[config.mk]
export PLATFORM = ihp-sg13g2
export DESIGN_NAME = addr_reg_bank_flat
export DESIGN_NICKNAME = d
export VERILOG_FILES = /design/src/rtl/addr_reg_bank_if.sv /design/src/rtl/addr_reg_bank.sv /design/src/flat_wrapper.sv
export SDC_FILE = /design/constraint.sdc
export NUM_CORES = 1
export LEC_CHECK = 0
export ABC_AREA = 1
export BUFFER_PORTS_ARGS = -buffer_cell sg13g2_buf_2
export CAP_MARGIN = 10
export CORE_ASPECT_RATIO = 0.7
export CORE_MARGIN = 20
export CORE_UTILIZATION = 40
export DETAILED_ROUTE_END_ITERATION = 8
export PLACE_DENSITY = 0.72
export SLEW_MARGIN = 0
export SYNTH_ARGS = -nofsm -noshare
export SYNTH_HDL_FRONTEND = slang
export SYNTH_SLANG_ARGS = --single-unit
[constraint.sdc]
create_clock -name clk -period 2.7 [get_ports clk]
set_clock_uncertainty 0.2 [all_clocks]
set_input_delay 0.405 -clock clk [delete_from_list [all_inputs] [get_ports clk]]
set_output_delay 0.405 -clock clk [all_outputs]
set_load 0.03 [all_outputs]
[src/rtl/addr_reg_bank_if.sv]
// rtl/addr_reg_bank_if.sv - control/status bundle for the per-core address register bank
//
// Signals (flat, channel i occupies slice i of each bus):
//   clr_en     [N_CORES]           per-channel clear
//   write_en   [N_CORES]           per-channel load from own datain slice
//   inc_en     [N_CORES]           per-channel increment by own stride
//   bcast_en                       load datain slice 0 into every channel
//   datain     [N_CORES*DATA_W]    load buses
//   stride     [N_CORES*STRIDE_W]  increment amounts
//   dataout    [N_CORES*ADDR_W]    registered addresses
//   bound_flag [N_CORES]           sticky limit-crossing flags
//   any_bound                      registered OR of bound_flag
// master = control unit side, slave = register bank side.
interface addr_reg_bank_if #(
  parameter int N_CORES  = 4,
  parameter int DATA_W   = 17,
  parameter int ADDR_W   = 12,
  parameter int STRIDE_W = 4
);
  logic [N_CORES-1:0]          clr_en;
  logic [N_CORES-1:0]          write_en;
  logic [N_CORES-1:0]          inc_en;
  logic                        bcast_en;
  logic [N_CORES*DATA_W-1:0]   datain;
  logic [N_CORES*STRIDE_W-1:0] stride;
  logic [N_CORES*ADDR_W-1:0]   dataout;
  logic [N_CORES-1:0]          bound_flag;
  logic                        any_bound;

  modport master (
    output clr_en, write_en, inc_en, bcast_en, datain, stride,
    input  dataout, bound_flag, any_bound
  );

  modport slave (
    input  clr_en, write_en, inc_en, bcast_en, datain, stride,
    output dataout, bound_flag, any_bound
  );
endinterface

[src/rtl/addr_reg_bank.sv]
// rtl/addr_reg_bank.sv - N_CORES independent address registers with stride, wrap/saturate and sticky bound flags
//
// Ports:
//   clk    system clock, all updates on the rising edge
//   rst_n  synchronous active-low reset
//   bus    addr_reg_bank_if.slave (enables, load/stride buses in; addresses and flags out)
// Per-channel priority: rst_n, clr_en, bcast_en, write_en, inc_en.
// STRIDE_W must not exceed ADDR_W.
module addr_reg_bank #(
  parameter int N_CORES    = 4,
  parameter int DATA_W     = 17,
  parameter int ADDR_W     = 12,
  parameter int ADDR_LIMIT = 4095,
  parameter int STRIDE_W   = 4,
  parameter int WRAP_MODE  = 1
) (
  input logic            clk,
  input logic            rst_n,
  addr_reg_bank_if.slave bus
);

  // Limit and wrap span held one bit wider than the address so the sum compares exactly.
  localparam logic [ADDR_W:0]   LIMIT_X = (ADDR_W+1)'(ADDR_LIMIT);
  localparam logic [ADDR_W:0]   SPAN_X  = (ADDR_W+1)'(ADDR_LIMIT + 1);
  localparam logic [ADDR_W-1:0] LIMIT_A = ADDR_W'(ADDR_LIMIT);

  logic [ADDR_W-1:0]   addr_q   [N_CORES];
  logic [ADDR_W-1:0]   addr_d   [N_CORES];
  logic [ADDR_W:0]     sum_w    [N_CORES];
  logic [ADDR_W-1:0]   wrap_w   [N_CORES];
  logic [STRIDE_W-1:0] stride_w [N_CORES];
  logic [N_CORES-1:0]  flag_q;
  logic [N_CORES-1:0]  flag_d;
  logic                any_q;
  logic [N_CORES*ADDR_W-1:0] dataout_flat;

  // Only the low ADDR_W bits of each load slice are architectural.
  logic [N_CORES*DATA_W-1:0] unused_datain;
  assign unused_datain = bus.datain;

  always_comb begin
    for (int i = 0; i < N_CORES; i++) begin
      stride_w[i] = bus.stride[i*STRIDE_W +: STRIDE_W];
      sum_w[i]    = {1'b0, addr_q[i]} + {{(ADDR_W+1-STRIDE_W){1'b0}}, stride_w[i]};
      wrap_w[i]   = ADDR_W'(sum_w[i] - SPAN_X);
    end
  end

  always_comb begin
    for (int i = 0; i < N_CORES; i++) begin
      addr_d[i] = addr_q[i];
      flag_d[i] = flag_q[i];
      if (bus.clr_en[i]) begin
        addr_d[i] = '0;
        flag_d[i] = 1'b0;
      end else if (bus.bcast_en) begin
        addr_d[i] = bus.datain[ADDR_W-1:0];
        flag_d[i] = 1'b0;
      end else if (bus.write_en[i]) begin
        addr_d[i] = bus.datain[i*DATA_W +: ADDR_W];
        flag_d[i] = 1'b0;
      end else if (bus.inc_en[i] && (stride_w[i] != '0)) begin
        // Zero stride is a pure hold, even if a loaded value already sits above the limit.
        if (sum_w[i] <= LIMIT_X) begin
          addr_d[i] = sum_w[i][ADDR_W-1:0];
        end else begin
          flag_d[i] = 1'b1;
          addr_d[i] = (WRAP_MODE != 0) ? wrap_w[i] : LIMIT_A;
        end
      end
    end
  end

  always_ff @(posedge clk) begin
    if (!rst_n) begin
      for (int i = 0; i < N_CORES; i++) begin
        addr_q[i] <= '0;
      end
      flag_q <= '0;
      any_q  <= 1'b0;
    end else begin
      for (int i = 0; i < N_CORES; i++) begin
        addr_q[i] <= addr_d[i];
      end
      flag_q <= flag_d;
      // Built from the registered flags, so it trails bound_flag by one cycle.
      any_q  <= |flag_q;
    end
  end

  always_comb begin
    dataout_flat = '0;
    for (int i = 0; i < N_CORES; i++) begin
      dataout_flat[i*ADDR_W +: ADDR_W] = addr_q[i];
    end
  end

  assign bus.dataout    = dataout_flat;
  assign bus.bound_flag = flag_q;
  assign bus.any_bound  = any_q;

endmodule
[src/flat_wrapper.sv]
// flat-port wrapper written by rule: the top's interface ports become plain ports
module addr_reg_bank_flat 
#(
  parameter int N_CORES    = 4,
  parameter int DATA_W     = 17,
  parameter int ADDR_W     = 12,
  parameter int ADDR_LIMIT = 4095,
  parameter int STRIDE_W   = 4,
  parameter int WRAP_MODE  = 1
)
  (clk, rst_n, bus_clr_en, bus_write_en, bus_inc_en, bus_bcast_en, bus_datain, bus_stride, bus_dataout, bus_bound_flag, bus_any_bound);
  addr_reg_bank_if #(.N_CORES(N_CORES), .DATA_W(DATA_W), .ADDR_W(ADDR_W), .STRIDE_W(STRIDE_W)) bus_i ();
  input logic clk;
  input logic rst_n;
  input wire logic [$bits(bus_i.clr_en)-1:0] bus_clr_en;
  input wire logic [$bits(bus_i.write_en)-1:0] bus_write_en;
  input wire logic [$bits(bus_i.inc_en)-1:0] bus_inc_en;
  input wire logic [$bits(bus_i.bcast_en)-1:0] bus_bcast_en;
  input wire logic [$bits(bus_i.datain)-1:0] bus_datain;
  input wire logic [$bits(bus_i.stride)-1:0] bus_stride;
  output wire logic [$bits(bus_i.dataout)-1:0] bus_dataout;
  output wire logic [$bits(bus_i.bound_flag)-1:0] bus_bound_flag;
  output wire logic [$bits(bus_i.any_bound)-1:0] bus_any_bound;
  assign bus_i.clr_en = bus_clr_en;
  assign bus_i.write_en = bus_write_en;
  assign bus_i.inc_en = bus_inc_en;
  assign bus_i.bcast_en = bus_bcast_en;
  assign bus_i.datain = bus_datain;
  assign bus_i.stride = bus_stride;
  assign bus_dataout = bus_i.dataout;
  assign bus_bound_flag = bus_i.bound_flag;
  assign bus_any_bound = bus_i.any_bound;
  addr_reg_bank #(.N_CORES(N_CORES), .DATA_W(DATA_W), .ADDR_W(ADDR_W), .ADDR_LIMIT(ADDR_LIMIT), .STRIDE_W(STRIDE_W), .WRAP_MODE(WRAP_MODE)) u_core (.clk(clk), .rst_n(rst_n), .bus(bus_i));
endmodule
* Word-level counts from Yosys, hierarchy flattened
Memories as Yosys holds them, arrays and structs flattened.
Cells that the tools add are included.
** Cells by class
- Bitwise operators :: 9
- Reductions and logical operators :: 17
- Muxes and demuxes :: 26
- Add/subtract/negate cells :: 8
- $lt $le $gt $ge :: 4
** Operators with widths (number)
- 2-to-1 mux 12 bit :: 24
- adder 12 x 4 -> 13 bit :: 4
- less-or-equal comparator 13 x 12 -> 1 bit, second input constant :: 4
- subtractor 12 x 1 -> 12 bit, second input constant :: 4
- OR reduction 4 bit :: 5
- nonzero test 4 bit :: 4
- AND reduction 2 bit :: 4
- inverter 1 bit :: 5
- logical AND 1 bit :: 4
- bitwise OR 1 bit :: 4
- 2-to-1 mux 1 bit :: 2
** Word-level totals
- Memories kept :: 1
- Register bits after elaboration :: 5
- Output and inout port bits :: 53
- RAM bits :: 48
** Memories
- u_core.addr_q :: words 4, bits a word 12, rd ports 4, clocked after Yosys merged registers in 0, wr ports 4, line addr_reg_bank.sv:27 : logic [ADDR_W-1:0] addr_q [N_CORES];

* Longest topological paths before layout
Gate-level depths: netlist of run 1.
- Depth in word-level cells :: 8
- Mapped depth :: 13

* Least setup slack after synthesis of run 1
No wires, ideal clock.
- Kind :: input port to flip-flop
- From :: in bus_stride[0]
- To :: mem u_core.addr_q[0][10]
- Required time :: 2.373 ns
- Stages :: 12
- Library setup time :: 0.127 ns
- Path slack :: 0.879 ns
- Data arrival time :: 1.495 ns
- Cells stage by stage :: nand2_2 o21ai_1 nand2_2 nand2_2 nand2_2 nand2_2 nand4_1 nor3_2 nand2_1 xnor2_1 o21ai_1 a21oi_1
** RTL lines
- start: declaration :: line flat_wrapper.sv:20 : input wire logic [$bits(bus_i.stride)-1:0] bus_stride;
- end: declaration :: line addr_reg_bank.sv:27

* Final worst setup path of run 1
- From :: in bus_stride[0]
- To :: reg u_core.flag_q[0], in the netlist u_core.bus.bound_flag[0]
** On the way
- Longest elaborated chain between the ends :: 4
** RTL lines
- adder 12 x 4 -> 13 bit :: line addr_reg_bank.sv:44 : sum_w[i] = {1'b0, addr_q[i]} + {{(ADDR_W+1-STRIDE_W){1'b0}}, stride_w[i]};
- less-or-equal comparator 13 x 12 -> 1 bit :: line addr_reg_bank.sv:64 : if (sum_w[i] <= LIMIT_X) begin
- inverter 1 bit (no line)
- AND reduction 2 bit (no line) (*)
- end signal: assignment :: line addr_reg_bank.sv:85 : flag_q <= flag_d;
- end: declaration :: line addr_reg_bank.sv:32 : logic [N_CORES-1:0] flag_q;
Every way passes the cells marked *; elsewhere a longest branch is shown, timed or not.
A chain may end at the register's enable or synchronous reset.

==> impl_metrics.tcl, run 1 <==
set metrics [dict create \
    hold_violations 0 \
    drive_gt1_frac 0.205 \
    post_cts_resized 0 \
    finalHoldWorstSlack_ps 120 \
    multi_input_area_sq_mm 0.00399 \
    fin_tns_setup_ps 0 \
    dpl.hpwl_mm 15.9 \
    synthCells 572 \
    yosys.area_share.simple 0.305 \
    wl_mm 19.2 \
    post-route-min-period_ps 1930 \
    grt_use_metal3 0.151 \
    wl_per_cell_um 24.9 \
    fill_cells 1050 \
    final.period_utilization 0.715 \
    finalNetCount 868 \
    fin_ws_ps 770 \
    regArea_sq_mm 0.00260 \
    grt_busiest_layer "Metal2" \
    routed-via-count 4289 \
    drt_iter0_drc 279 \
    dieArea_sq_mm 0.0302 \
    synth_seq_cells 53 \
    pre_cts_ws_ps 616 \
    area_growth_pct 25.6 \
    final_common_cell "buf_2" \
    metal2_usage 0.187 \
    die-height_um 151 \
    start_util 0.422 \
    fin_area_sq_mm 0.00891 \
    p_per_area_mw_per_mm2 213 \
    antenna_left 0 \
    crit_type "in2reg" \
    htreeDepth 3 \
    synth_xor_area_frac 0.0675 \
    grt_setup_unrepaired "false" \
    final_cell_mix "buf_2 (131), nand2_1 (75), o21ai_1 (71), nor2_1 (65), a21oi_1 (63)" \
    insertedDiodeCount 0 \
    pwr-share-comb 0.166 \
    postCtsSetupBuffers 0 \
    grt_antenna_before_repair 0 \
    p_leak_uw 0.524 \
    setup_viol_count_final 0 \
    maxCapViolCount 0 \
    crit_arrival_ps 1780 \
    slew_viol_final 0 \
    cp-end-kind "flip-flop" \
    p_clk_frac 0.238 \
    vdd_drop_max_mv 4.17 \
    worstPathRequired_ps 2560 \
    p_int_uw 1480 \
    slew_headroom 0.871 \
    synth.avg_cell_area_sq_um 12.4 \
    ios 152 \
    grt_overflow 0 \
    pwr-share-seq 0.596 \
    grt_start_max_net_pins 9 \
    place_area_sq_mm 0.00869 \
    ctsRootBufferMaster "buf_8" \
    fanout_violations 0 \
    clkTransAtPathRegs_ps 30 \
    synth_comb_area_leader "simple AND/OR/NAND/NOR gates" \
    gp_congestion 0.575 \
    cts_tree "built" \
    ys_types 23 \
    synth.cell_area_sq_mm 0.00710 \
    cts_buffers 9 \
    clkLatencyLatePin_ps 180 \
    clockBufferDepth 2 \
    hold_buffers 0 \
    coreArea_sq_mm 0.0168 \
    ys_seq_area_frac 0.366 \
    vias_per_cell 5.57 \
    crit_fanout 5 \
    rows 28 \
    yosys_warnings 1 \
    r2r_setup_slack_ps 840 \
    die_w_um 199 \
    clock_sinks 53 \
    power.switching_uw 424 \
    holdCritPathClass "reg2reg" \
    dr.pass1.iters 4 \
    tapCellCount 0 \
    track_usage 0.0837 \
    synth_compound_area_frac 0.189 \
    route.detailed.drc 0 \
    port_buffers 131 \
    grt_pass1_vias 4371 \
    grt_use_metal4 0 \
    cp-start-kind "input port" \
    swShare 0.223 \
    grt_pass1_wl_mm 29.0 \
    max_slew.worst_pin.slew_ps 324 \
    outcome "complete, no violations" \
    muxShareOfSynthArea 0 \
    max_freq_mhz 518 \
]
[sequential cells by signal, indices dropped and copies added (netlist names)]
signal / cells
u_core.bus.any_bound: 1
u_core.addr_q: 48
u_core.bus.bound_flag: 4
[per-stage QoR]
step | power (uW) | instances | util
5_1_grt | 1980 | 770 | 0.530
6_report | 1900 | 770 | 0.530
3_5_place_dp | 1460 | 758 | 0.517
4_1_cts | 1910 | 770 | 0.530
3_3_place_gp | 1450 | 758 | 0.517
2_1_floorplan | 1330 | 624 | -
[cell families after synthesis]
kind of cell | count (synthesis)
simple gates | 258
compound gates | 144
buf+inv | 83
flops | 53
xor+xnor | 33
other cells | 1
[cell usage after synthesis, drive strengths merged]
cell    number  area, sq um
a21oi       63          572
nand3       39          354
buf         28          203
xnor2       23          334
nor2        65          472
nand2b      36          327
nand2       87          675
tiehi        1         7.26
o21ai       71          644
and2         3         27.2
a22oi        2         21.7
nor2b        5         45.4
xor2        10          145
a21o         5         63.5
inv         55          299
nand4        8         87.1
a221oi       3         43.5
or2          1         10.9
nor3        10          127
nor4         4         43.5
dfrbpq      53         2600
[cell type report]
class                   count  share of cell area
multi-input cells         435               0.448
inverters                  55              0.0336
flip-flops and latches     53               0.291
clock inverters             3             0.00183
repair buffers            162               0.159
clock buffers               9              0.0238
tie cells                  53              0.0432
[critical path: stages]
cell and delay (ps):
buf_2 70, nand2_2 70, o21ai_1 210, nand2_2 80, nand2_2 50, nand2_2 50
nand2_2 60, nand4_1 200, nor3_2 210, nand3_1 150, nor3_1 110, nor2_1 70
nor3_2 60
[power groups by stage]
| stage | clock (uW) | combinational (uW) | sequential, uW |
|---|---|---|---|
| after CTS | 466 | 314 | 1130 |
| after detailed placement | 0 | 313 | 1140 |
| final | 453 | 316 | 1130 |
| after floorplan | 0 | 162 | 1170 |
| after global placement | 0 | 306 | 1140 |
| after global routing | 493 | 349 | 1140 |
[routing by layer]
layer   vias to the layer above  share of wire  wire length, um
Metal5                        -              0                0
Metal1                     2262              -                -
Metal2                     1950           0.48             9180
Metal3                       77           0.50             9640
Metal4                        0          0.018              345
[worst paths after layout]
path	start	end	cells past startpoint
setup / recovery	bus_stride[0]	u_core.bus.bound_flag[0]	13
hold / removal	u_core.addr_q[0][7]	u_core.addr_q[0][7]	2
setup reg to reg	u_core.addr_q[0][0]	u_core.bus.bound_flag[0]	12
hold reg to reg	u_core.addr_q[0][7]	u_core.addr_q[0][7]	2
Note: power is estimated with default switching activity, not from simulation.
==> run 2: changes to the inputs <==
--- a/config.mk
+++ b/config.mk
@@ -12,7 +12,7 @@
 export CORE_MARGIN = 20
 export CORE_UTILIZATION = 40
 export DETAILED_ROUTE_END_ITERATION = 8
-export PLACE_DENSITY = 0.72
+export PLACE_DENSITY = 0.75
 export SLEW_MARGIN = 0
 export SYNTH_ARGS = -nofsm -noshare
 export SYNTH_HDL_FRONTEND = slang
==> constraint.sdc (replaced) <==
create_clock -name clk -period 1.7 [get_ports clk]
set_clock_uncertainty 0.2 [all_clocks]
set_input_delay 0.255 -clock clk [delete_from_list [all_inputs] [get_ports clk]]
set_output_delay 0.255 -clock clk [all_outputs]
set_load 0.03 [all_outputs]
==> run 2 against run 1 <==
The run now ends with setup timing unresolved. Setup slack got worse by 800 ps. Sequential power increased by 59%. Routed wire length increased by 7.7%. Via count increased by 8.8%. Clock power increased by 69%. Final area increased by 9.3%. Utilization increased by 4.9 points. Die area unchanged. Critical path depth increased by 1. Largest power group unchanged.
==> impl_metrics.tcl, run 2 (synthesized netlist as in run 1, its figures left out) <==
set metrics [dict create \
    fanout_violations 0 \
    outcome "finished, violations left" \
    critPathBufInv 1 \
    wl_mm 20.6 \
    crit_fanout 4 \
    die-height_um 151 \
    max_slew.worst_pin.slew_ps 215 \
    ctsRootBufferMaster "buf_8" \
    post-route-min-period_ps 1730 \
    start_util 0.422 \
    largest_register_ffs 48 \
    crit_slowest_cell "dfrbpq_2" \
    wl_per_cell_um 24.0 \
    drive_gt1_frac 0.231 \
    path_delay_family "simple AND/OR/NAND/NOR gates" \
    clkLatencyLatePin_ps 180 \
    tapCellCount 0 \
    holdCritPathClass "in2reg" \
    place_inst 817 \
    clkTransAtPathRegs_ps 30 \
    gp_congestion 0.582 \
    r2r_setup_slack_ps -30 \
    finalNetCount 955 \
    crit_chain "nand2_2 -> o21ai_1 -> nand2_1 -> nand2_2 -> nand2_2 -> nand2_2 -> nand4_1 -> buf_2 -> nor3_2 -> nand3_1 -> nand2_1 -> nand3_1 -> nand2_1 -> a21oi_2" \
    final_common_cell "buf_2" \
    vias_per_cell 5.43 \
    rows 28 \
    regMostFlops "u_core.addr_q" \
    fin_tns_setup_ps -44.0 \
    maxCapViolCount 0 \
    cts_tree "built" \
    fin_util 0.579 \
    dieArea_sq_mm 0.0302 \
    fill_cells 1003 \
    max_freq_mhz 579 \
    hold_buffers 0 \
    dpl.hpwl_mm 16.5 \
    area_growth_pct 37.2 \
    ios 152 \
    dr.pass1.iters 5 \
    die_w_um 199 \
    fin_ws_ps -27.5 \
    finalHoldWorstSlack_ps 101 \
    p_per_area_mw_per_mm2 320 \
    cp-end-kind "flip-flop" \
    p_leak_uw 0.484 \
    drt_iter0_drc 377 \
    stdcell_count 860 \
    pre_cts_ws_ps -130 \
    max_stage_delay_ps 200 \
    insertedDiodeCount 0 \
    coreArea_sq_mm 0.0168 \
    slew_viol_final 0 \
    setup_viol_count_final 5 \
    htreeDepth 3 \
    route.detailed.drc 0 \
    grt_pass1_vias 4674 \
    antenna_left 0 \
    slew_headroom 0.914 \
    clockBufferDepth 2 \
    crit_type "reg2reg" \
    routed-via-count 4667 \
    final_cell_mix "buf_2 (139), buf_1 (111), o21ai_1 (71), nand2_1 (69), a21oi_1 (60)" \
    track_usage 0.0877 \
    cp-start-kind "flip-flop" \
    grt_overflow 0 \
    grt_antenna_before_repair 0 \
    port_buffers 131 \
    violations "setup timing" \
    cts_buffers 9 \
    clock_sinks 53 \
    vdd_drop_max_mv 3.11 \
    crit_arrival_ps 1590 \
    grt_setup_unrepaired "true" \
    crit_top_cell "nand2_2" \
    hold_violations 0 \
    grt_start_max_net_pins 9 \
    final.period_utilization 1.02 \
    grt_pass1_wl_mm 30.3 \
    worstPathRequired_ps 1570 \
]
==> run 2: changes by cell type in the layout (fill, tap and decap cells not counted), moves of 6 or more <==
cell and change:
buf_2 +8, dfrbpq_1 -8, nand2_1 -6, nor2_2 +9, nand2_2 +6, nor2_1 -9
buf_1 +80, dfrbpq_2 +8
==> run 2: through the flow <==
stage | cell area [sq um] | total power [uW]
6_report | 9740 | 3120
5_1_grt | 9740 | 3230
4_1_cts | 9430 | 3100
3_5_place_dp | 9120 | 2340
3_3_place_gp | 9120 | 2320
2_1_floorplan | 7480 | 2120
==> run 2: area by class of cell <==
| cell class | count | area [sq um] | area share |
|---|---|---|---|
| Multi-Input combinational cell | 435 | 4080 | 0.419 |
| Sequential cell | 53 | 2610 | 0.268 |
| Timing Repair Buffer | 249 | 2090 | 0.215 |
| Tie cell | 53 | 385 | 0.0395 |
| Inverter | 55 | 318 | 0.0326 |
| Clock buffer | 12 | 234 | 0.0240 |
| Clock inverter | 3 | 16.3 | 0.00168 |
==> run 2: report_power, final <==
part | switching (uW) | internal, uW
sequential | 42.0 | 1760
clock | 350 | 416
combinational | 330 | 224
==> run 2: repair_timing <==
action / in CTS / in global routing
setup buffers: 5 / 23
endpoints found under the setup margin: 5 / 24
pin swaps: 5 / 28
resized for setup: 5 / 34
cloned: 0 / 0
==> run 2: worst register-to-register path, stage delays in order, from the launching register on <==
cell	delay, ps
dfrbpq_2	200
nand2_2	50
o21ai_1	140
nand2_1	100
nand2_2	60
nand2_2	60
nand2_2	50
nand4_1	100
buf_2	120
nor3_2	130
nand3_1	160
nand2_1	60
nand3_1	80
nand2_1	60
a21oi_2	60
==> run 2: final timing paths <==
| kind | from | end | cells after the start |
|---|---|---|---|
| worst max register to register | u_core.addr_q[0][12] | u_core.addr_q[0][23] | 14 |
| worst max-delay path | u_core.addr_q[0][12] | u_core.addr_q[0][23] | 14 |
| worst min-delay path | bus_clr_en[0] | u_core.addr_q[0][2] | 4 |
| worst min register to register | u_core.bus.bound_flag[0] | u_core.bus.any_bound | 2 |
==> run 2: routing by layer <==
| metal | wire length, um | global-route usage | part of all wire |
|---|---|---|---|
| Metal5 | 0 | 0 | 0 |
| Metal2 | 9970 | 0.199 | 0.48 |
| Metal3 | 9900 | 0.155 | 0.48 |
| Metal4 | 760 | 0.000434 | 0.037 |
==> run 3: changes to the inputs <==
--- a/config.mk
+++ b/config.mk
@@ -13,6 +13,7 @@
 export CORE_UTILIZATION = 40
 export DETAILED_ROUTE_END_ITERATION = 8
 export PLACE_DENSITY = 0.75
+export SETUP_SLACK_MARGIN = 0.3
 export SLEW_MARGIN = 0
 export SYNTH_ARGS = -nofsm -noshare
 export SYNTH_HDL_FRONTEND = slang
==> run 3 against run 2 <==
The flow still finishes with violations (setup timing). Utilization increased by 3.1 points. Sequential share of layout area decreased by 1.3 points. Maximum frequency decreased by 4.5%. Worst hold slack got worse by 7.7 ps. Largest cell class unchanged. Routed wire length increased by 8.4%.
==> impl_metrics.tcl, run 3 (synthesized netlist as in run 1, its figures left out) <==
set metrics [dict create \
    outcome "finished, violations left" \
    violations "setup timing" \
    dieArea_sq_mm 0.0302 \
    grt_pass1_vias 4933 \
    wl_metal2_mm 11.0 \
    wl_mm 22.4 \
    p_leak_uw 0.463 \
    pre_cts_ws_ps -120 \
    hold_violations 0 \
    die_w_um 199 \
    final.period_utilization 1.06 \
    wl_metal4_mm 1.44 \
    dpl.hpwl_mm 17.1 \
    wl_per_cell_um 24.4 \
    drt_iter0_drc 422 \
    coreArea_sq_mm 0.0168 \
    fin_tns_setup_ps -433 \
    worstPathRequired_ps 1560 \
    grt_overflow 0 \
    cp-start-kind "flip-flop" \
    area_growth_pct 44.5 \
    clock_sinks 53 \
    gp_congestion 0.547 \
    grt_antenna_before_repair 0 \
    crit_fanout 4 \
    cts_buffers 9 \
    grt_start_max_net_pins 9 \
    route.detailed.drc 0 \
    finalHoldWorstSlack_ps 93.5 \
    regMostFlops "u_core.addr_q" \
    final_cell_mix "buf_2 (158), buf_1 (149), o21ai_1 (71), nand2_1 (68), inv_1 (55)" \
    cp-end-kind "flip-flop" \
    cts_tree "built" \
    drive_gt1_frac 0.257 \
    finalNetCount 1012 \
    vias_per_cell 5.52 \
    crit_type "reg2reg" \
    dr.pass1.iters 5 \
    port_buffers 131 \
    fanout_violations 0 \
    rows 28 \
    track_usage 0.0950 \
    max_slew.worst_pin.slew_ps 354 \
    clockBufferDepth 2 \
    start_util 0.422 \
    routed-via-count 5066 \
    final_common_cell "buf_2" \
    tapCellCount 0 \
    antenna_left 0 \
    slew_headroom 0.859 \
    pwr-share-comb 0.190 \
    max_freq_mhz 553 \
    clkTransAtPathRegs_ps 30 \
    maxCapViolCount 0 \
    p_total_uw 3170 \
    grt_pass1_wl_mm 33.2 \
    power.switching_uw 737 \
    slew_viol_final 0 \
    holdCritPathClass "in2reg" \
    post-route-min-period_ps 1810 \
    htreeDepth 3 \
    pwr-share-seq 0.569 \
    vdd_drop_max_mv 6.00 \
    ios 152 \
    clkLatencyLatePin_ps 180 \
    p_per_area_mw_per_mm2 309 \
    wl_metal3_mm 9.86 \
    largest_register_ffs 48 \
    p_clk_frac 0.241 \
    swShare 0.233 \
    grt_setup_unrepaired "true" \
    insertedDiodeCount 0 \
    ctsRootBufferMaster "buf_8" \
    setup_viol_count_final 9 \
    hold_buffers 0 \
    crit_arrival_ps 1660 \
    fin_ws_ps -109 \
    p_int_uw 2430 \
    die-height_um 151 \
]
[run 3: changes by cell type in the layout (fill, tap and decap cells not counted), moves of 4 or more]
cell,change
buf_1,+38
dfrbpq_1,-4
buf_2,+19
a21oi_2,+7
dfrbpq_2,+4
a21oi_1,-7
[run 3: worst paths after layout]
check,from,end,slack [ps],cells past startpoint
max reg2reg,u_core.addr_q[0][1],u_core.addr_q[0][10],-110,14
max,u_core.addr_q[0][1],u_core.addr_q[0][10],-110,14
min reg2reg,u_core.addr_q[0][8],u_core.addr_q[0][8],130,2
min,bus_datain[2],u_core.addr_q[0][2],90,3
[run 3: routing by layer]
metal / GRT usage / part of all wire
Metal5: 0 / 0.0030
Metal4: 0.00376 / 0.065
Metal3: 0.156 / 0.44
Metal2: 0.228 / 0.49
[run 3: worst max-delay path, cell delays in order, from the launching register on]
cell and delay, ps:
dfrbpq_2 200, nand2_1 100, o21ai_1 90, buf_1 110
nand2_2 50, nand2_2 40, nand2_2 50, nand2_2 50
nand4_1 170, nor3_2 180, buf_1 110, nand2_1 60
xnor2_1 100, o21ai_1 90, a21oi_1 80
[run 3: timing repair]
action	in CTS	in global routing
pin swaps	24	27
gates resized for setup	19	37
endpoints found under the setup margin	32	50
setup buffers	77	16
[run 3: per-stage QoR]
| step | area [sq um] | util | instances |
|---|---|---|---|
| 5_1_grt | 10300 | 0.610 | 918 |
| 3_5_place_dp | 9120 | 0.542 | 809 |
| 6_report | 10300 | 0.610 | 918 |
| 2_1_floorplan | 7520 | - | 624 |
| 3_3_place_gp | 9120 | 0.542 | 809 |
| 4_1_cts | 10000 | 0.595 | 902 |
[run 3: cell type report]
class | instances | area, sq um
Fill cell | 955 | 6560
Multi-Input combinational cell | 435 | 4150
Sequential cell | 53 | 2620
Timing Repair Buffer | 306 | 2540
Tie cell | 53 | 385
Inverter | 55 | 308
Clock buffer | 13 | 241
Clock inverter | 3 | 16.3
[run 3: power by group through the flow]
stage | logic (uW) | clock network [uW] | registers [uW]
2_1_floorplan | 259 | 0 | 1860
3_3_place_gp | 514 | 0 | 1820
3_5_place_dp | 531 | 0 | 1820
4_1_cts | 571 | 776 | 1800
5_1_grt | 658 | 819 | 1810
6_report | 603 | 765 | 1800
